Note: the PDK is modified. The flow below ran on ASAP7 with modified .lib files, in which the cells' delays, pin capacitances and power were randomly rescaled. The results are therefore not those of the original ASAP7. The other PDK files (.lef, .gds, wire RC) are unchanged.

**config.mk**
```make
export PLATFORM = asap7
export DESIGN_NAME = regfile_write_arbiter_flat
export DESIGN_NICKNAME = d
export VERILOG_FILES = /design/src/rtl/regfile_write_arbiter_pkg.sv /design/src/rtl/regfile_write_arbiter_if.sv /design/src/rtl/regfile_write_arbiter_rr.sv /design/src/rtl/regfile_write_arbiter.sv /design/src/flat_wrapper.sv
export SDC_FILE = /design/constraint.sdc
export NUM_CORES = 1
export LEC_CHECK = 0
export BC_NLDM_LIB_FILES = /design/modified/asap7sc7p5t_AO_RVT_FF_nldm_211120.lib /design/modified/asap7sc7p5t_INVBUF_RVT_FF_nldm_220122.lib /design/modified/asap7sc7p5t_OA_RVT_FF_nldm_211120.lib /design/modified/asap7sc7p5t_SIMPLE_RVT_FF_nldm_211120.lib /design/modified/asap7sc7p5t_SEQ_RVT_FF_nldm_220123.lib
export BUFFER_PORTS_ARGS = -buffer_cell BUFx2_ASAP7_75t_R
export CORE_MARGIN = 1
export CORE_UTILIZATION = 43
export CORNER = BC
export CTS_CLUSTER_SIZE = 10
export DETAILED_ROUTE_END_ITERATION = 16
export PLACE_DENSITY = 0.78
export SLEW_MARGIN = 30
export SYNTH_ARGS = -nofsm -noshare
export SYNTH_HDL_FRONTEND = slang
export SYNTH_SLANG_ARGS = --single-unit
```
**constraint.sdc**
```tcl
# times in ps, capacitances in fF
create_clock -name CLK -period 200 [get_ports CLK]
set_input_delay 50 -clock CLK [delete_from_list [all_inputs] [get_ports CLK]]
set_output_delay 50 -clock CLK [all_outputs]
set_load 2 [all_outputs]
```
**src/rtl/regfile_write_arbiter_pkg.sv**
```systemverilog
// Shared widths, constants and helpers for the register-file write arbiter.
package regfile_arb_pkg;

  localparam int AW     = 5;
  localparam int DW     = 32;
  localparam int STAT_W = 16;

  localparam logic [AW-1:0] REG_ZERO = 5'd0;
  localparam logic          GNT_EX   = 1'b0;
  localparam logic          GNT_MEM  = 1'b1;

  // $zero is architecturally read-only, so a write to it must never reach the file
  function automatic logic wr_allowed(input logic [AW-1:0] addr);
    return (addr != REG_ZERO);
  endfunction

  function automatic logic [STAT_W-1:0] sat_inc(input logic [STAT_W-1:0] cnt);
    if (cnt == {STAT_W{1'b1}}) begin
      return cnt;
    end else begin
      return cnt + {{(STAT_W-1){1'b0}}, 1'b1};
    end
  endfunction

endpackage

```
**src/rtl/regfile_write_arbiter_if.sv**
```systemverilog
// Writeback requester handshakes, stall and register-file write port in one bundle.
interface regfile_write_arbiter_if;
  import regfile_arb_pkg::*;

  logic          stall;
  logic          req0_valid;
  logic [AW-1:0] req0_addr;
  logic [DW-1:0] req0_data;
  logic          req0_ready;
  logic          req1_valid;
  logic [AW-1:0] req1_addr;
  logic [DW-1:0] req1_data;
  logic          req1_ready;
  logic          rf_we;
  logic [AW-1:0] rf_waddr;
  logic [DW-1:0] rf_wdata;
  logic          grant_id;

  modport master (
    output stall, req0_valid, req0_addr, req0_data, req1_valid, req1_addr, req1_data,
    input  req0_ready, req1_ready, rf_we, rf_waddr, rf_wdata, grant_id
  );

  modport slave (
    input  stall, req0_valid, req0_addr, req0_data, req1_valid, req1_addr, req1_data,
    output req0_ready, req1_ready, rf_we, rf_waddr, rf_wdata, grant_id
  );

endinterface

```
**src/rtl/regfile_write_arbiter_rr.sv**
```systemverilog
// rr_arbiter2: two-way round-robin grant with its priority pointer flop.
module rr_arbiter2 (
  input  logic       CLK,
  input  logic       RST,
  input  logic       stall,
  input  logic       valid0,
  input  logic       valid1,
  output logic [1:0] grant
);

  logic ptr_q;
  logic ptr_d;

  always_comb begin
    grant = 2'b00;
    if (stall) begin
      grant = 2'b00;
    end else begin
      case ({valid1, valid0})
        2'b01:   grant = 2'b01;
        2'b10:   grant = 2'b10;
        2'b11:   grant = ptr_q ? 2'b10 : 2'b01;
        default: grant = 2'b00;
      endcase
    end
  end

  // Pointer moves to the loser of each transfer; a grant implies a valid, so it is a transfer
  always_comb begin
    ptr_d = ptr_q;
    if (grant[0]) begin
      ptr_d = 1'b1;
    end else if (grant[1]) begin
      ptr_d = 1'b0;
    end else begin
      ptr_d = ptr_q;
    end
  end

  always_ff @(posedge CLK or posedge RST) begin
    if (RST) begin
      ptr_q <= 1'b0;
    end else begin
      ptr_q <= ptr_d;
    end
  end

endmodule

```
**src/rtl/regfile_write_arbiter.sv**
```systemverilog
// Round-robin sharing of the register-file write port between EX and MEM writeback.
// Optional grant/conflict statistics counters are built when ARB_STATS_EN is defined.
module regfile_write_arbiter
  import regfile_arb_pkg::*;
(
  input  logic                CLK,
  input  logic                RST,
  regfile_write_arbiter_if.slave bus
`ifdef ARB_STATS_EN
  ,
  output logic [STAT_W-1:0]   grant0_cnt,
  output logic [STAT_W-1:0]   grant1_cnt,
  output logic [STAT_W-1:0]   conflict_cnt
`endif
);

  logic [1:0]    grant_s;
  logic          we_d,   we_q;
  logic [AW-1:0] addr_d, addr_q;
  logic [DW-1:0] data_d, data_q;
  logic          gid_d,  gid_q;

  rr_arbiter2 u_rr (
    .CLK    (CLK),
    .RST    (RST),
    .stall  (bus.stall),
    .valid0 (bus.req0_valid),
    .valid1 (bus.req1_valid),
    .grant  (grant_s)
  );

  assign bus.req0_ready = grant_s[0];
  assign bus.req1_ready = grant_s[1];

  always_comb begin
    we_d   = 1'b0;
    addr_d = addr_q;
    data_d = data_q;
    gid_d  = gid_q;
    if (grant_s[0]) begin
      we_d   = wr_allowed(bus.req0_addr);
      addr_d = bus.req0_addr;
      data_d = bus.req0_data;
      gid_d  = GNT_EX;
    end else if (grant_s[1]) begin
      we_d   = wr_allowed(bus.req1_addr);
      addr_d = bus.req1_addr;
      data_d = bus.req1_data;
      gid_d  = GNT_MEM;
    end else begin
      we_d   = 1'b0;
    end
  end

  always_ff @(posedge CLK or posedge RST) begin
    if (RST) begin
      we_q   <= 1'b0;
      addr_q <= {AW{1'b0}};
      data_q <= {DW{1'b0}};
      gid_q  <= GNT_EX;
    end else begin
      we_q   <= we_d;
      addr_q <= addr_d;
      data_q <= data_d;
      gid_q  <= gid_d;
    end
  end

  assign bus.rf_we    = we_q;
  assign bus.rf_waddr = addr_q;
  assign bus.rf_wdata = data_q;
  assign bus.grant_id = gid_q;

`ifdef ARB_STATS_EN
  logic [STAT_W-1:0] g0_cnt_q, g1_cnt_q, conf_cnt_q;
  logic              conflict_s;

  assign conflict_s = bus.req0_valid & bus.req1_valid & ~bus.stall;

  always_ff @(posedge CLK or posedge RST) begin
    if (RST) begin
      g0_cnt_q   <= {STAT_W{1'b0}};
      g1_cnt_q   <= {STAT_W{1'b0}};
      conf_cnt_q <= {STAT_W{1'b0}};
    end else begin
      g0_cnt_q   <= grant_s[0] ? sat_inc(g0_cnt_q) : g0_cnt_q;
      g1_cnt_q   <= grant_s[1] ? sat_inc(g1_cnt_q) : g1_cnt_q;
      conf_cnt_q <= conflict_s ? sat_inc(conf_cnt_q) : conf_cnt_q;
    end
  end

  assign grant0_cnt   = g0_cnt_q;
  assign grant1_cnt   = g1_cnt_q;
  assign conflict_cnt = conf_cnt_q;
`endif

endmodule

```
**src/flat_wrapper.sv**
```systemverilog
// flat-port wrapper written by rule: the top's interface ports become plain ports
module regfile_write_arbiter_flat import regfile_arb_pkg::*;
  (CLK, RST, bus_stall, bus_req0_valid, bus_req0_addr, bus_req0_data, bus_req1_valid, bus_req1_addr, bus_req1_data, bus_req0_ready, bus_req1_ready, bus_rf_we, bus_rf_waddr, bus_rf_wdata, bus_grant_id);
  regfile_write_arbiter_if bus_i ();
  input  logic CLK;
  input  logic RST;
  input wire logic [$bits(bus_i.stall)-1:0] bus_stall;
  input wire logic [$bits(bus_i.req0_valid)-1:0] bus_req0_valid;
  input wire logic [$bits(bus_i.req0_addr)-1:0] bus_req0_addr;
  input wire logic [$bits(bus_i.req0_data)-1:0] bus_req0_data;
  input wire logic [$bits(bus_i.req1_valid)-1:0] bus_req1_valid;
  input wire logic [$bits(bus_i.req1_addr)-1:0] bus_req1_addr;
  input wire logic [$bits(bus_i.req1_data)-1:0] bus_req1_data;
  output wire logic [$bits(bus_i.req0_ready)-1:0] bus_req0_ready;
  output wire logic [$bits(bus_i.req1_ready)-1:0] bus_req1_ready;
  output wire logic [$bits(bus_i.rf_we)-1:0] bus_rf_we;
  output wire logic [$bits(bus_i.rf_waddr)-1:0] bus_rf_waddr;
  output wire logic [$bits(bus_i.rf_wdata)-1:0] bus_rf_wdata;
  output wire logic [$bits(bus_i.grant_id)-1:0] bus_grant_id;
  assign bus_i.stall = bus_stall;
  assign bus_i.req0_valid = bus_req0_valid;
  assign bus_i.req0_addr = bus_req0_addr;
  assign bus_i.req0_data = bus_req0_data;
  assign bus_i.req1_valid = bus_req1_valid;
  assign bus_i.req1_addr = bus_req1_addr;
  assign bus_i.req1_data = bus_req1_data;
  assign bus_req0_ready = bus_i.req0_ready;
  assign bus_req1_ready = bus_i.req1_ready;
  assign bus_rf_we = bus_i.rf_we;
  assign bus_rf_waddr = bus_i.rf_waddr;
  assign bus_rf_wdata = bus_i.rf_wdata;
  assign bus_grant_id = bus_i.grant_id;
  regfile_write_arbiter u_core (.CLK(CLK), .RST(RST), .bus(bus_i));
endmodule
```
**asap7_excerpts/config.mk**
```make
# Excerpt of asap7/config.mk
# The design's config.mk overrides what is set with ?=.
export DONT_USE_CELLS          = *x1p*_ASAP7* *xp*_ASAP7*
export DONT_USE_CELLS          += SDF* ICG*
export MIN_ROUTING_LAYER       ?= M2
export MIN_CLK_ROUTING_LAYER   ?= M4
export MAX_ROUTING_LAYER       ?= M7
```
**asap7_excerpts/tech.lef**
```lef
# Excerpt of asap7/lef/asap7_tech_1x_201209.lef
LAYER M2
  TYPE ROUTING ;
  DIRECTION HORIZONTAL ;
  WIDTH 0.018 ;
  PITCH 0.045 0.036 ;
END M2
LAYER M3
  TYPE ROUTING ;
  DIRECTION VERTICAL ;
  PITCH 0.036 ;
  WIDTH 0.018 ;
END M3
LAYER M4
  TYPE ROUTING ;
  DIRECTION HORIZONTAL ;
  PITCH 0.048 ;
  WIDTH 0.024 ;
END M4
LAYER M5
  TYPE ROUTING ;
  DIRECTION VERTICAL ;
  PITCH 0.048 ;
  WIDTH 0.024 ;
END M5
LAYER M6
  TYPE ROUTING ;
  DIRECTION HORIZONTAL ;
  PITCH 0.064 ;
  WIDTH 0.032 ;
END M6
LAYER M7
  TYPE ROUTING ;
  DIRECTION VERTICAL ;
  PITCH 0.064 ;
  WIDTH 0.032 ;
  TYPE ROUTING ;
  DIRECTION VERTICAL ;
END M7
# Excerpt of asap7/lef/asap7sc7p5t_28_R_1x_220121a.lef
SITE asap7sc7p5t
  CLASS CORE ;
  SIZE 0.054 BY 0.270 ;
END asap7sc7p5t
```
**asap7_excerpts/setRC.tcl**
```tcl
# Excerpt of asap7/setRC.tcl
# kohm/um and fF/um, for estimates until the routed wires are extracted.
set_layer_rc -layer M2 -resistance 4.62311E-02 -capacitance 1.84542E-01
set_layer_rc -layer M3 -resistance 3.63251E-02 -capacitance 1.53955E-01
set_layer_rc -layer M4 -resistance 2.03083E-02 -capacitance 1.89434E-01
set_layer_rc -layer M5 -resistance 1.93005E-02 -capacitance 1.71593E-01
set_layer_rc -layer M6 -resistance 1.18619E-02 -capacitance 1.76146E-01
set_layer_rc -layer M7 -resistance 1.25311E-02 -capacitance 1.47030E-01
set_wire_rc -signal -resistance 3.23151E-02 -capacitance 1.73323E-01
set_wire_rc -clock -resistance 5.13971E-02 -capacitance 1.44549E-01
```
**asap7_excerpts/modified/cells.lib**
```liberty
/* modified .lib (not the original values) */
/* Excerpt of the modified library that the flow read. It holds, for a selection of cell families,
   the type with the most total area after synthesis of the first run. Some cells of the worst setup
   path after synthesis of the first run are included. Some of that path's arcs have their delay
   table, with only the index points near the path's slews and loads. The other tables are samples,
   cut to their first index points. All files have the units and conditions of the first. Everything
   else is left out. */
/* /design/modified/asap7sc7p5t_AO_RVT_FF_nldm_211120.lib (modified) */
library (asap7sc7p5t_AO_RVT_FF_nldm_211120) {
  delay_model : table_lookup;
  capacitive_load_unit (1,ff);
  leakage_power_unit : "1pW";
  time_unit : "1ps";
  voltage_unit : "1V";
  input_threshold_pct_fall : 50;
  input_threshold_pct_rise : 50;
  nom_voltage : 0.77;
  output_threshold_pct_fall : 50;
  output_threshold_pct_rise : 50;
  slew_lower_threshold_pct_fall : 10;
  slew_lower_threshold_pct_rise : 10;
  slew_upper_threshold_pct_fall : 90;
  slew_upper_threshold_pct_rise : 90;
  lu_table_template (delay_template_7x7_x1) {
    variable_1 : input_net_transition;
    variable_2 : total_output_net_capacitance;
  }
  cell (AO21x2_ASAP7_75t_R) {
    area : 0.10206;
    pin (Y) {
      direction : output;
      function : "(A1 * A2) + (B)";
      timing () {
        related_pin : "A1";
        timing_sense : positive_unate;
        timing_type : combinational;
        cell_fall (delay_template_7x7_x1) {
          index_1 ("10, 20, 40");
          index_2 ("1.44, 2.88");
          values ( \
            "21.1317, 23.9167", \
            "24.6986, 27.4355", \
            "30.5071, 33.3563" \
          );
        }
      }
    }
    pin (A1) {
      direction : input;
      capacitance : 0.64442;
    }
    pin (A2) {
      direction : input;
      capacitance : 0.66098;
    }
    pin (B) {
      direction : input;
      capacitance : 0.661243;
    }
  }
  cell (AO22x1_ASAP7_75t_R) {
    area : 0.13122;
    leakage_power () {
      value : 46.0017;
    }
    pin (Y) {
      direction : output;
      function : "(A1 * A2) + (B1 * B2)";
    }
    pin (A1) {
      direction : input;
      capacitance : 0.431726;
    }
    pin (A2) {
      direction : input;
      capacitance : 0.469137;
    }
    pin (B1) {
      direction : input;
      capacitance : 0.457065;
    }
    pin (B2) {
      direction : input;
      capacitance : 0.484774;
    }
  }
}
/* /design/modified/asap7sc7p5t_INVBUF_RVT_FF_nldm_220122.lib (modified) */
library (asap7sc7p5t_INVBUF_RVT_FF_nldm_211120) {
  lu_table_template (delay_template_7x7_x1) {
    variable_1 : input_net_transition;
    variable_2 : total_output_net_capacitance;
  }
  cell (BUFx4f_ASAP7_75t_R) {
    area : 0.11664;
    pin (Y) {
      direction : output;
      function : "A";
      timing () {
        related_pin : "A";
        timing_sense : positive_unate;
        timing_type : combinational;
        cell_fall (delay_template_7x7_x1) {
          index_1 ("10, 20, 40");
          index_2 ("5.76, 11.52");
          values ( \
            "17.8666, 21.898", \
            "21.0944, 25.1418", \
            "26.1341, 30.3025" \
          );
        }
      }
    }
    pin (A) {
      direction : input;
      capacitance : 1.26434;
    }
  }
  cell (BUFx6f_ASAP7_75t_R) {
    area : 0.1458;
    leakage_power () {
      value : 182.651;
    }
    pin (Y) {
      direction : output;
      function : "A";
    }
    pin (A) {
      direction : input;
      capacitance : 1.54647;
    }
  }
  cell (INVx1_ASAP7_75t_R) {
    area : 0.04374;
    leakage_power () {
      value : 33.9208;
    }
    pin (Y) {
      direction : output;
      function : "!A";
      timing () {
        related_pin : "A";
        timing_sense : negative_unate;
        timing_type : combinational;
        cell_fall (delay_template_7x7_x1) {
          index_1 ("5, 10, 20");
          index_2 ("0.72, 1.44");
          values ( \
            "6.94647, 9.44061", \
            "8.74744, 11.7463", \
            "11.0133, 15.0371" \
          );
        }
      }
    }
    pin (A) {
      direction : input;
      capacitance : 0.717902;
    }
  }
}
/* /design/modified/asap7sc7p5t_OA_RVT_FF_nldm_211120.lib (modified) */
library (asap7sc7p5t_OA_RVT_FF_nldm_211120) {
  lu_table_template (delay_template_7x7_x1) {
    variable_1 : input_net_transition;
    variable_2 : total_output_net_capacitance;
  }
  power_lut_template (power_template_7x7_x1) {
    variable_1 : input_transition_time;
    variable_2 : total_output_net_capacitance;
  }
  cell (OA211x2_ASAP7_75t_R) {
    area : 0.11664;
    leakage_power () {
      value : 135.14;
    }
    pin (Y) {
      direction : output;
      function : "(A1 * B * C) + (A2 * B * C)";
      timing () {
        related_pin : "A1";
        timing_sense : positive_unate;
        timing_type : combinational;
        cell_rise (delay_template_7x7_x1) {
          index_1 ("5, 10");
          index_2 ("1.44, 2.88");
          values ( \
            "17.0359, 19.5743", \
            "18.2853, 20.7394" \
          );
        }
      }
      internal_power () {
        related_pin : "C";
        when : "(!A1 * A2 * B)";
        rise_power (power_template_7x7_x1) {
          index_1 ("5, 10");
          index_2 ("1.44, 2.88, 5.76");
          values ( \
            "0.261221, 0.26805, 0.27856", \
            "0.258798, 0.265396, 0.275997" \
          );
        }
      }
    }
    pin (A1) {
      direction : input;
      capacitance : 0.654811;
    }
    pin (A2) {
      direction : input;
      capacitance : 0.690207;
    }
    pin (B) {
      direction : input;
      capacitance : 0.528791;
    }
    pin (C) {
      direction : input;
      capacitance : 0.541186;
    }
  }
}
/* /design/modified/asap7sc7p5t_SIMPLE_RVT_FF_nldm_211120.lib (modified) */
library (asap7sc7p5t_SIMPLE_RVT_FF_nldm_250407) {
  lu_table_template (delay_template_7x7) {
    variable_1 : input_net_transition;
    variable_2 : total_output_net_capacitance;
  }
  power_lut_template (power_template_7x7) {
    variable_1 : input_transition_time;
    variable_2 : total_output_net_capacitance;
  }
  cell (AND2x2_ASAP7_75t_R) {
    area : 0.08748;
    cell_leakage_power : 55.7476;
    leakage_power () {
      value : 55.7476;
    }
    pin (Y) {
      direction : output;
      function : "(A * B)";
      timing () {
        related_pin : "A";
        timing_sense : positive_unate;
        timing_type : combinational;
        cell_rise (delay_template_7x7) {
          index_1 ("5, 10, 20");
          index_2 ("1.44, 2.88");
          values ( \
            "14.22, 16.6549", \
            "15.1692, 17.6017", \
            "16.8631, 19.3085" \
          );
        }
      }
    }
    pin (A) {
      direction : input;
      capacitance : 0.797393;
    }
    pin (B) {
      direction : input;
      capacitance : 0.813586;
    }
  }
  cell (NAND2x1_ASAP7_75t_R) {
    area : 0.08748;
    cell_leakage_power : 45.2741;
    leakage_power () {
      value : 45.2741;
    }
    pin (Y) {
      direction : output;
      function : "(!A) + (!B)";
      timing () {
        related_pin : "A";
        timing_sense : negative_unate;
        timing_type : combinational;
        cell_rise (delay_template_7x7) {
          index_1 ("5, 10, 20");
          index_2 ("0.72, 1.44, 2.88");
          values ( \
            "8.91818, 11.2208, 15.6967", \
            "10.8031, 13.1194, 17.6258", \
            "14.1384, 16.8945, 21.5786" \
          );
        }
      }
    }
    pin (A) {
      direction : input;
      capacitance : 1.19767;
    }
    pin (B) {
      direction : input;
      capacitance : 1.19941;
    }
  }
  cell (NOR2x2_ASAP7_75t_R) {
    area : 0.1458;
    cell_leakage_power : 75.2336;
    leakage_power () {
      value : 75.2336;
    }
    pin (Y) {
      direction : output;
      function : "(!A * !B)";
      timing () {
        related_pin : "A";
        timing_sense : negative_unate;
        timing_type : combinational;
        cell_fall (delay_template_7x7) {
          index_1 ("5, 10, 20");
          index_2 ("2.88, 5.76");
          values ( \
            "8.73211, 12.1946", \
            "10.2645, 13.7471", \
            "13.02, 16.8879" \
          );
        }
      }
    }
    pin (A) {
      direction : input;
      capacitance : 2.44564;
    }
    pin (B) {
      direction : input;
      capacitance : 2.58283;
    }
  }
  cell (OR4x1_ASAP7_75t_R) {
    area : 0.10206;
    cell_leakage_power : 81.2652;
    leakage_power () {
      value : 81.2652;
    }
    pin (Y) {
      direction : output;
      function : "(A) + (B) + (C) + (D)";
      timing () {
        related_pin : "A";
        timing_sense : positive_unate;
        timing_type : combinational;
        cell_rise (delay_template_7x7) {
          index_1 ("5, 10, 20");
          index_2 ("0.72, 1.44, 2.88");
          values ( \
            "9.86772, 11.9051, 15.7262", \
            "11.2776, 13.3175, 17.1497", \
            "13.2212, 15.3017, 19.1665" \
          );
        }
      }
      internal_power () {
        related_pin : "D";
        rise_power (power_template_7x7) {
          index_1 ("5, 10");
          index_2 ("0.72, 1.44, 2.88");
          values ( \
            "0.393483, 0.406295, 0.417992", \
            "0.390075, 0.403098, 0.413866" \
          );
        }
      }
    }
    pin (A) {
      direction : input;
      capacitance : 0.709484;
    }
    pin (B) {
      direction : input;
      capacitance : 0.662737;
    }
    pin (C) {
      direction : input;
      capacitance : 0.661321;
    }
    pin (D) {
      direction : input;
      capacitance : 0.680878;
    }
  }
  cell (TIEHIx1_ASAP7_75t_R) {
    area : 0.04374;
    cell_leakage_power : 0.570798;
    leakage_power () {
      value : 0.570798;
    }
    pin (H) {
      direction : output;
      function : "1";
    }
  }
}
/* /design/modified/asap7sc7p5t_SEQ_RVT_FF_nldm_220123.lib (modified) */
library (asap7sc7p5t_SEQ_RVT_FF_nldm_220123) {
  lu_table_template (delay_template_7x7) {
    variable_1 : input_net_transition;
    variable_2 : total_output_net_capacitance;
  }
  power_lut_template (passive_power_template_7x1) {
    variable_1 : input_transition_time;
  }
  cell (DFFASRHQNx1_ASAP7_75t_R) {
    area : 0.37908;
    leakage_power () {
      value : 179.231;
    }
    pin (QN) {
      direction : output;
      function : "IQN";
      timing () {
        related_pin : "CLK";
        timing_sense : non_unate;
        timing_type : rising_edge;
        cell_rise (delay_template_7x7) {
          index_1 ("5, 10");
          index_2 ("0.72, 1.44");
          values ( \
            "53.9381, 59.0947", \
            "56.1501, 61.3215" \
          );
        }
      }
    }
    pin (CLK) {
      direction : input;
      capacitance : 0.593719;
      internal_power () {
        when : "(!D * !RESETN * !SETN * !QN)";
        rise_power (passive_power_template_7x1) {
          index_1 ("5, 10");
          values ( \
            "0.39471, 0.388999" \
          );
        }
      }
    }
    pin (D) {
      direction : input;
      capacitance : 0.735646;
    }
    pin (RESETN) {
      direction : input;
      capacitance : 0.947433;
    }
    pin (SETN) {
      direction : input;
      capacitance : 1.37406;
    }
    ff (IQN,IQNN) {
      clear : "!SETN";
      clocked_on : "CLK";
      next_state : "!D";
      preset : "!RESETN";
    }
  }
}
```
Results with the modified .lib:
-- Word level (Yosys, flattened, before mapping)
Cells that the tools add are included.
- flip-flop bits (word level): 40
- input bits: 79
- output and inout port bits: 41
- logic and storage cells: 24
- equality and inequality tests: 3
- muxes and demuxes: 13
- reductions and logical operators: 3
- operator list (operator ; count):
    32-bit two-way mux ; 2
    5-bit two-way mux ; 2
    5-bit nonzero test ; 2
    1-bit two-way mux ; 6
    2-bit one-hot mux with 3 select lines ; 1
    2-bit equality test (second input constant) ; 2
    2-bit two-way mux ; 2
    2-bit by 1-bit equality test with 1-bit output (second input constant) ; 1
    2-bit nonzero test ; 1

-- Logic depth before layout (Yosys ltp)
Gate-level depths: netlist of the first run.
- word-level depth: 5
- mapped depth: 8
- mapped depth without buffers: 6

-- Cells and area by module
From an unflattened synthesis of the first run, not the netlist that was laid out.
- cells, all modules: 263
- area total of the unflattened synthesis: 33.738 µm²
- by module, submodules not included (module ; instances ; cells an instance ; area an instance (µm²) ; sequential area each (µm²)):
    regfile_write_arbiter ; 1 ; 251 ; 32.528 ; 14.784
    rr_arbiter2 ; 1 ; 12 ; 1.210 ; 0.379

-- Least setup slack after synthesis of the first run
No wires, ideal clock.
- path type: register -> output
- from: reg u_core.u_rr.ptr_q
- to: out bus_req1_ready
- arrival: 153.9 ps
- required time: 150.0 ps
- path slack: -3.9 ps
- cell stages (with the launch flop): 7
- buffers on the path: 2
- path through: DFFASRHQNx1 -> INVx1 -> AO21x2 -> BUFx6f -> INVx8 -> NOR2x2 -> BUFx4f
- longest elaborated chain between the ends: 3
- ends and longest elaborated chain (element ; line ; source):
    start: declaration ; regfile_write_arbiter_rr.sv:11 ; logic ptr_q;
    start signal: assignment ; regfile_write_arbiter_rr.sv:44 ; ptr_q <= ptr_d;
    2-bit two-way mux ; regfile_write_arbiter_rr.sv:22 ; 2'b11: grant = ptr_q ? 2'b10 : 2'b01;
    2-bit one-hot mux with 3 select lines ; regfile_write_arbiter_rr.sv:19 ; case ({valid1, valid0})
    2-bit two-way mux ; regfile_write_arbiter_rr.sv:16 ; if (stall) begin
    end: declaration ; flat_wrapper.sv:15 ; output wire logic [$bits(bus_i.req1_ready)-1:0] bus_req1_ready;
No other way between the ends.

-- Worst setup path in the final report of the first run
Same ends and word-level chain as after synthesis.

-- Cells and area after synthesis of the first run, for the excerpt's cell types
- instances and area (library cell ; count ; area (µm²)):
    DFFASRHQNx1 ; 40 ; 15.163
    OA211x2 ; 26 ; 3.033
    OR4x1 ; 26 ; 2.654
    NAND2x1 ; 27 ; 2.362
    INVx1 ; 41 ; 1.793
    AO22x1 ; 11 ; 1.443
    BUFx6f ; 5 ; 0.729
    NOR2x2 ; 2 ; 0.292
    BUFx4f ; 1 ; 0.117
    AO21x2 ; 1 ; 0.102
    AND2x2 ; 1 ; 0.087
    TIEHIx1 ; 1 ; 0.044
    types not in the excerpt (9) ; 31 ; 2.726
    all cells ; 213 ; 30.545

-- Cell delays on the worst setup path before layout of the first run
No wires, ideal clock.
- path type: register -> output
- launch clock arrival: 0.0 ps
- arcs (library cell ; timing arc ; edge in and out ; slew at the input (ps) ; load (fF) ; cell delay (ps)):
    DFFASRHQNx1 ; CLK -> QN ; rise -> rise ; 0.0 ; 0.72 ; 51.7
    INVx1 ; A -> Y ; rise -> fall ; 19.6 ; 1.27 ; 14.0
    AO21x2 ; A1 -> Y ; fall -> fall ; 16.6 ; 1.54 ; 23.7
    BUFx6f ; A -> Y ; fall -> fall ; 9.5 ; 11.54 ; 18.8
    INVx8 ; A -> Y ; fall -> rise ; 14.1 ; 8.55 ; 13.0
    NOR2x2 ; A -> Y ; rise -> fall ; 15.9 ; 3.07 ; 12.1
    BUFx4f ; A -> Y ; fall -> fall ; 13.8 ; 7.93 ; 20.6
- arrival: 153.9 ps
- required time: 150.0 ps
- path slack: -3.9 ps

Results with the modified .lib:
==> reports/results.txt, run 1 <==
Total number of vias: 2,927
Root buf cell: BUFx2
Total Wirelength: 818 um
Worst path required time: 150 ps
Min-delay src: bus_req1_data[19]
Post-detail-place hpwl: 587 um
Site Rows: 30
Final GP Congestion: 0.534
# diodes: 0
Synthesis-stage register bit count: 40
CP Capture Type: output port
Cts hold-fix bufs: 0
Congestion Overflow GR: 0
Top Ports: 120
Avg Inst Size Synth: 0.143 um2
Die W: 10.4 um
Clock Latency Late Sink: 44 ps
Setup ws final: -48.0 ps
Slew Limit Fails: 0
RSZ-0062 raised after global routing: true
Fraction of layout cells with a size suffix above 1: 51.1%
Hold Crit Depth: 2
WP data arrival: 198 ps
Final design utilization: 69.1%
Worst Setup Path Type: reg -> out
Die area: 109 um2
Commonest non-fill, non-tap cell in the layout: BUFx2
Worst-path clk slew: 33 ps
Worst slew pin tran: 117 ps
Cell variety after synth: 21
Commonest non-fill, non-tap cells in the layout: BUFx2, BUFx3, INVx1, DFFASRHQNx1, TIEHIx1
CP Launch Type: flop
Worst Reg2Reg Path Length in Cells: 8
Drt wl/cell: 1.74 um
Via density: 6.24
Die height: 10.4 um
Sequential-to-total area share from yosys stat: 49.6%
Final period util: 124%
Worst Setup SP: u_core.u_rr.ptr_q
Clock Tree Buf Depth: 2
Routed Antenna Nets: 0
First-pass GRT wire length: 1280 um
Outcome: finished, violations left
Pin count of the biggest net entering global routing: 41
CTS tree: built
Port Buffers: 119
Initial DRT Pass Iterations: 2
Crit Reg-Reg Startpoint: u_core.u_rr.ptr_q
Peak VDD IR: 4.75 mV
Largest area contributor in the netlist: DFFASRHQNx1
Largest driver fanout on the critical path: 4
Setup TNS: -858 ps
Clock tree sinks: 40
F_max: 4030 MHz
Core footprint: 67.8 um2
Main area contributors after synthesis: DFFASRHQNx1, OA211x2, OR4x1, NAND2x1, INVx1
Share of the synthesized area in the top cell type: 49.6%
Final hold vios: 0
Initial Utilization: 45.1%
Area grow syn2layout: 53.5%
Pleak: 19.6 nW
TritonCTS buffer count: 5
Final setup violating endpoints: 60
HP Class: in -> reg
Slew headroom: 63.6%
Cell area after synthesis: 30.5 um2
1st-iter DRT viols: 53
Failing checks: setup timing
H-tree depth: 2
P per Cell Area: 21,500 nW/um2
Cells after synthesis: 213
Final min period: 248 ps
Fill count: 372
Final nets: 487
Residual DRC: 0
Max Cap Viol: 0
Ys Warns: 1
Tot GR Track Use: 8.99%
Vias in the first global route: 2,854
Post-Route Skew: 4.01 ps
-- logic make-up after synthesis --
group | after synthesis | synth area share, %
AO/OA/AOI/OAI | 52 | 19.2
AND/OR/NAND/NOR | 60 | 19.0
other | 1 | 0.143
flip-flops | 40 | 49.6
buffers and inverters | 60 | 12.0
-- layout make-up --
type / count / area (um2) / share of cell area [%]
multi-input cells: 112 / 11.7 / 24.9
tie cells: 40 / 1.75 / 3.73
repair buffers: 166 / 13.9 / 29.6
clock buffers: 7 / 0.598 / 1.28
well taps: 60 / 1.75 / 3.73
inverters: 43 / 2.01 / 4.29
clock inverters: 1 / 0.0729 / 0.156
flip-flops and latches: 40 / 15.2 / 32.3
-- stage by stage --
stage,hold slack [ps],instance area (um2),setup slack (ps),power [mW],std cells
final,9.24,46.9,-48.0,1.01,469
after detailed placement,63.5,42.4,-6.53,0.730,427
after global placement,63.5,42.4,-4.95,0.727,427
after CTS,8.29,45.6,-48.8,0.980,461
after floorplan,49.0,32.3,-0.366,0.609,252
after global routing,5.57,46.9,-58.4,1.03,469
-- power by group --
part | leakage, nW | switching, mW | internal, mW
Combinational | 14.8 | 0.163 | 0.255
Sequential | 4.50 | 0.0257 | 0.372
Clock | 0.325 | 0.114 | 0.0766
Total | 19.6 | 0.303 | 0.703
-- registers in the layout, summed over array words and instances (netlist names) --
signal,cells
u_core.bus.grant_id,1
u_core.bus.rf_wdata,32
u_core.u_rr.ptr_q,1
u_core.bus.rf_we,1
u_core.bus.rf_waddr,5
-- layer usage --
metal  wire length [um]  global-route usage [%]
M4                  115                    4.77
M2                  278                    18.7
M3                  364                    16.6
M6                    0                       0
M7                    0                       0
M5                   60                    4.42
-- cells in the mapped netlist --
cell / n
BUFx4f: 1
BUFx3: 2
OR2x2: 1
AO22x1: 11
BUFx2: 9
AO21x2: 1
NOR2x2: 2
INVx1: 41
INVx2: 1
AND2x2: 1
DFFASRHQNx1: 40
INVx8: 1
AO21x1: 13
OA211x2: 26
NAND2x1: 27
NOR2x1: 1
OA22x2: 1
OR4x1: 26
TIEHIx1: 1
BUFx6f: 5
OR5x1: 2
-- worst paths after layout --
kind,to,slack (ps)
max,bus_req1_ready,-48
min,u_core.bus.rf_wdata[19],9
max reg2reg,u_core.bus.rf_wdata[13],-29
min reg2reg,u_core.u_rr.ptr_q,73
max in group asynchronous,u_core.u_rr.ptr_q,141
min in group asynchronous,u_core.bus.rf_wdata[29],22
-- worst max-delay path, cell delays in order, from the launching register on --
cell         delay, ps
DFFASRHQNx1         64
INVx1               17
AO21x2              32
INVx8               13
NOR2x2               9
BUFx3               17
-- repair_timing --
action	CTS	global route
pin swaps	1	1
setup buffers	26	7
endpoints found under the setup margin	58	76
resized for setup	24	25
gates cloned	1	1
No activity file was read; power rests on OpenSTA's default activity.
==> run 2, diff against run 1 <==
--- a/config.mk
+++ b/config.mk
@@ -13,6 +13,7 @@
 export CTS_CLUSTER_SIZE = 10
 export DETAILED_ROUTE_END_ITERATION = 16
 export PLACE_DENSITY = 0.78
+export REMOVE_ABC_BUFFERS = 1
 export SLEW_MARGIN = 30
 export SYNTH_ARGS = -nofsm -noshare
 export SYNTH_HDL_FRONTEND = slang
Results with the modified .lib:
==> reports/results.txt, run 2 (same netlist as run 1, synthesis figures left out) <==
Die area: 109 um2 (unchanged)
1st-iter DRT viols: 54 (+1.9%)
Final min period: 243 ps (-5.03 ps)
Design Area, Final: 46.6 um2 (-0.53%)
# diodes: 0 (unchanged)
Drt wl/cell: 1.74 um (-0.31%)
Initial Utilization: 45.1% (unchanged)
Max FFs per register: 32 (unchanged)
Final hold vios: 0 (unchanged)
Slew Limit Fails: 0 (unchanged)
HP Class: in -> reg
F_max: 4120 MHz (+2.1%)
Total Wirelength: 812 um (-0.73%)
Die W: 10.4 um (unchanged)
Worst Setup Path Type: reg -> out
Worst path required time: 150 ps (about the same)
Clock Tree Buf Depth: 2 (unchanged)
Commonest non-fill, non-tap cell in the layout: BUFx2
Crit Reg-Reg Startpoint: u_core.u_rr.ptr_q
Post-Route Skew: 3.44 ps (-0.578 ps)
Vias in the first global route: 2,818 (-1.3%)
Setup ws final: -42.9 ps (+5.03 ps)
Worst reg2reg path endpoint: u_core.bus.rf_wdata[7]
Root buf cell: BUFx2
Site Rows: 30 (unchanged)
Outcome: finished, violations left
P per Cell Area: 21,400 nW/um2 (-0.31%)
Hold Path Sink: u_core.bus.rf_wdata[19]
Final period util: 121% (-2.5 points)
Congestion Overflow GR: 0 (unchanged)
Residual DRC: 0 (unchanged)
Worst Reg2Reg Path Length in Cells: 8 (unchanged)
CP Launch Type: flop
Failing checks: setup timing
Area grow syn2layout: 52.6%
CTS tree: built
CP Capture Type: output port
Worst-path clk slew: 32 ps (about the same)
Port Buffers: 119 (unchanged)
Tot GR Track Use: 8.92% (-0.067 points)
Max Cap Viol: 0 (unchanged)
Pleak: 19.4 nW (-1.1%)
Peak VDD IR: 5.11 mV (+7.6%)
CP Cell Sequence: INVx1 > AO21x2 > INVx8 > NOR2x2 > BUFx3
Initial DRT Pass Iterations: 4 (+2)
Clock tree sinks: 40 (unchanged)
Worst slew pin tran: 117 ps (+0.562 ps)
H-tree depth: 2 (unchanged)
Worst Setup SP: u_core.u_rr.ptr_q
Via density: 6.12 (-1.9%)
Crit-path max cell delay: 64 ps (about the same)
Final setup violating endpoints: 49 (-18%)
WP data arrival: 193 ps (-5 ps)
Post-detail-place hpwl: 584 um (-0.53%)
Hold Crit Depth: 2 (unchanged)
RSZ-0062 raised after global routing: true
Commonest non-fill, non-tap cells in the layout: BUFx2, BUFx3, INVx1, DFFASRHQNx1, TIEHIx1
Core footprint: 67.8 um2 (unchanged)
Total number of vias: 2,858 (-2.4%)
Largest driver fanout on the critical path: 3 (-1)
Slowest CP cell: DFFASRHQNx1
Die height: 10.4 um (unchanged)
Total Power: 998 uW (-0.83%)
Cts hold-fix bufs: 0 (unchanged)
Top Ports: 120 (unchanged)
Reg2reg setup slack: -32 ps (-3 ps)
Pin count of the biggest net entering global routing: 41 (unchanged)
TritonCTS buffer count: 5 (unchanged)
Clock Latency Late Sink: 44 ps (about the same)
Routed Antenna Nets: 0 (unchanged)
Final GP Congestion: 0.527 (-1.3%)
Dpl cells: 426 (-0.23%)
Final nets: 485 (-0.41%)
Min-delay src: bus_req1_data[19]
Slew headroom: 63.4% (-0.18 points)
Fraction of layout cells with a size suffix above 1: 50.9% (-0.24 points)
First-pass GRT wire length: 1260 um (-1.5%)
Fin cells: 467 (-0.43%)
Dpl cell area: 42.3 um2 (-0.21%)
run 2: cell types whose count changed in the layout (fill, tap and decap cells not counted):
cell | before | now
BUFx2 | 86 | 90
INVx3 | 1 | 0
BUFx6f | 6 | 3
BUFx12f | 1 | 2
BUFx4f | 2 | 1
BUFx3 | 78 | 76
run 2: final cells by class:
type	instances	area [um2]
multi-input combinational	112	11.7
tie	40	1.75
fill	370	21.2
sequential	40	15.2
inverter	43	2.01
timing repair buffer	164	13.7
clock buffer	8	0.627
tap	60	1.75
run 2: power breakdown:
part | switching [mW] | internal, mW | total [mW]
clock network | 0.108 | 0.0744 | 0.182
logic | 0.163 | 0.256 | 0.419
registers | 0.0252 | 0.372 | 0.397
total | 0.296 | 0.702 | 0.998
run 2: how the worst max path moves through the flow:
stage,cells past startpoint,to,slack (ps)
3_3_place_gp,8,u_core.bus.rf_wdata[19],-9
2_1_floorplan,4,bus_req1_ready,-45
5_1_grt,5,bus_req1_ready,-51
3_5_place_dp,8,u_core.bus.rf_wdata[19],-11
6_report,5,bus_req1_ready,-43
4_1_cts,5,bus_req1_ready,-45
run 2: stage by stage:
step / TNS (ps) / util, % / hold WS (ps) / setup WS, ps
5_1_grt: -1407 / 68.8 / 7.73 / -50.9
3_3_place_gp: -103 / 62.4 / 63.1 / -8.74
3_5_place_dp: -191 / 62.4 / 63.3 / -11.5
2_1_floorplan: -1168 / - / 49.0 / -45.5
6_report: -1038 / 68.8 / 10.2 / -42.9
4_1_cts: -772 / 66.9 / 10.2 / -44.8
run 2: per-layer routing:
metal | wire [um] | track usage (%) | up-vias
M7 | 0 | 0 | -
M6 | 0 | 0 | 0
M5 | 64 | 4.69 | 0
M4 | 113 | 4.18 | 60
M3 | 351 | 16.0 | 261
M2 | 283 | 19.4 | 1466
M1 | - | - | 1071
run 2: critical path, delay by kind of cell (launching register included):
kind,cells,cell delay (ps)
flops,1,64
buf+inv,3,44
compound gates,1,31
simple gates,1,9
run 2: what timing repair did:
action | 4_1_cts | 5_1_grt
resized for setup | 14 | 26
setup endpoints to repair | 59 | 76
setup buffers | 24 | 9
pin swaps | 2 | 0
==> run 3, diff against run 2 <==
--- a/config.mk
+++ b/config.mk
@@ -7,12 +7,13 @@
 export LEC_CHECK = 0
 export BC_NLDM_LIB_FILES = /design/modified/asap7sc7p5t_AO_RVT_FF_nldm_211120.lib /design/modified/asap7sc7p5t_INVBUF_RVT_FF_nldm_220122.lib /design/modified/asap7sc7p5t_OA_RVT_FF_nldm_211120.lib /design/modified/asap7sc7p5t_SIMPLE_RVT_FF_nldm_211120.lib /design/modified/asap7sc7p5t_SEQ_RVT_FF_nldm_220123.lib
 export BUFFER_PORTS_ARGS = -buffer_cell BUFx2_ASAP7_75t_R
+export CORE_ASPECT_RATIO = 0.75
 export CORE_MARGIN = 1
-export CORE_UTILIZATION = 43
+export CORE_UTILIZATION = 47
 export CORNER = BC
 export CTS_CLUSTER_SIZE = 10
 export DETAILED_ROUTE_END_ITERATION = 16
-export PLACE_DENSITY = 0.78
+export PLACE_DENSITY = 0.81
 export REMOVE_ABC_BUFFERS = 1
 export SLEW_MARGIN = 30
 export SYNTH_ARGS = -nofsm -noshare
==> constraint.sdc (replaced) <==
# times in ps, capacitances in fF
create_clock -name CLK -period 250 [get_ports CLK]
set_input_delay 62.5 -clock CLK [delete_from_list [all_inputs] [get_ports CLK]]
set_output_delay 62.5 -clock CLK [all_outputs]
set_load 2 [all_outputs]
Results with the modified .lib:
==> reports/results.txt, run 3 (same netlist as run 1, synthesis figures left out) <==
Total Power: 721 uW (-28%)
Setup TNS: -5.87 ps (+1032 ps)
Site Rows: 25 (-17%)
Slew headroom: 68.6% (+5.3 points)
Setup ws final: -5.87 ps (+37.1 ps)
Congestion Overflow GR: 0 (unchanged)
Die area: 102 um2 (-6.6%)
Final hold vios: 0 (unchanged)
HP Class: in -> reg
Via density: 6.38 (+4.3%)
M2 Routed Length: 261 um (-7.8%)
M3 wire length: 330 um (-6.0%)
Outcome: finished, violations left
Clock Tree Buf Depth: 2 (unchanged)
Vias in the first global route: 2,644 (-6.2%)
Pleak: 17.0 nW (-12%)
WP data arrival: 193 ps (about the same)
Worst path required time: 188 ps (+38 ps)
Post-detail-place hpwl: 582 um (-0.27%)
CP Capture Type: output port
Routed Antenna Nets: 0 (unchanged)
RSZ-0062 raised after global routing: true
Slew Limit Fails: 0 (unchanged)
Design Area, Final: 42.5 um2 (-8.9%)
CP Launch Type: flop
First-pass GRT wire length: 1200 um (-4.4%)
Worst Setup Path Type: reg -> out
Min-delay src: bus_req1_data[17]
Area grow syn2layout: 39.0%
Pin count of the biggest net entering global routing: 31 (-24%)
Final setup violating endpoints: 1 (-98%)
# diodes: 0 (unchanged)
Die W: 11.3 um (+8.4%)
Commonest non-fill, non-tap cells in the layout: BUFx2, INVx1, DFFASRHQNx1, TIEHIx1, NAND2x1
Largest driver fanout on the critical path: 3 (unchanged)
Worst Setup SP: u_core.u_rr.ptr_q
Drt wl/cell: 1.85 um (+6.6%)
1st-iter DRT viols: 39 (-28%)
Tot GR Track Use: 9.62% (+0.70 points)
Cts hold-fix bufs: 0 (unchanged)
Commonest non-fill, non-tap cell in the layout: BUFx2
F_max: 3910 MHz
Final nets: 451 (-7.0%)
Fraction of layout cells with a size suffix above 1: 46.2% (-4.6 points)
Total number of vias: 2,693 (-5.8%)
Dpl cell area: 41.6 um2 (-1.7%)
Final GP Congestion: 0.570 (+8.1%)
Peak VDD IR: 4.08 mV (-20%)
M4 WL: 118 um (+4.4%)
Max Cap Viol: 0 (unchanged)
Final period util: 102%
CTS tree: built
Max FFs per register: 32 (unchanged)
Failing checks: setup timing
Top Ports: 120 (unchanged)
TritonCTS buffer count: 5 (unchanged)
Clock tree sinks: 40 (unchanged)
Post-Route Skew: 3.13 ps (-0.306 ps)
Clock Latency Late Sink: 44 ps (about the same)
Die height: 8.98 um (-14%)
Root buf cell: BUFx2
Worst slew pin tran: 100 ps (-16.8 ps)
Place WS: 14.4 ps (+25.9 ps)
P per Cell Area: 17,000 nW/um2 (-21%)
Worst-path clk slew: 31 ps (about the same)
Port Buffers: 119 (unchanged)
Final min period: 256 ps
H-tree depth: 2 (unchanged)
Initial Utilization: 49.0% (+4.0 points)
Core footprint: 62.3 um2 (-8.1%)
Crit Reg-Reg Startpoint: u_core.u_rr.ptr_q
Initial DRT Pass Iterations: 3 (-1)
Residual DRC: 0 (unchanged)
Total Wirelength: 782 um (-3.7%)
## run 3: changes by cell type in the layout (fill, tap and decap cells not counted), sizes merged
| cell | before | now |
|---|---|---|
| BUF | 172 | 137 |
## run 3: per-stage QoR
| stage | std cells | utilization (%) | hold WS, ps |
|---|---|---|---|
| after detailed placement | 412 | 66.7 | 70.4 |
| after CTS | 421 | 68.0 | 21.5 |
| final | 422 | 68.1 | 22.4 |
| after global routing | 422 | 68.1 | 18.3 |
| after global placement | 412 | 66.7 | 69.7 |
| after floorplan | 235 | - | 61.5 |
## run 3: power breakdown
group / total, mW / switching, mW / leakage (nW) / internal (mW)
Combinational: 0.255 / 0.115 / 12.2 / 0.140
Clock: 0.145 / 0.0866 / 0.274 / 0.0588
Sequential: 0.321 / 0.0237 / 4.50 / 0.297
## run 3: what timing repair did
item,in CTS,in global routing
setup buffers,2,1
setup endpoints to repair,2,2
gates resized for setup,1,0
pin swaps,2,0
## run 3: worst max-delay path, stage by stage (launching register included)
cell and delay [ps]:
DFFASRHQNx1 64, INVx1 16, AO21x2 31, INVx8 13, NOR2x2 9, BUFx3 16
## run 3: final timing paths
kind	end	slack (ps)	cells after the start
min in group asynchronous	u_core.bus.rf_waddr[2]	23	2
max in group asynchronous	u_core.bus.rf_wdata[20]	154	3
max	bus_req1_ready	-6	5
min reg2reg	u_core.bus.grant_id	74	2
min	u_core.bus.rf_wdata[17]	22	2
max reg2reg	u_core.bus.rf_wdata[29]	15	7
## run 3: area by class of cell
class                      count  area (um2)
fill                         337        19.9
sequential                    40        15.2
multi-input combinational    112        11.7
timing repair buffer         130        9.83
inverter                      43        2.01
tie                           40        1.75
tap                           50        1.46
clock buffer                   7       0.598
## run 3: per-layer routing
metal / GRT usage [%] / vias to the layer above / part of all wire, %
M2: 20.3 / 1385 / 33
M3: 17.0 / 236 / 42
M7: 0 / - / 0
M4: 5.00 / 70 / 15
M1: - / 1002 / -
M6: 0 / 0 / 0
M5: 5.56 / 0 / 9.2
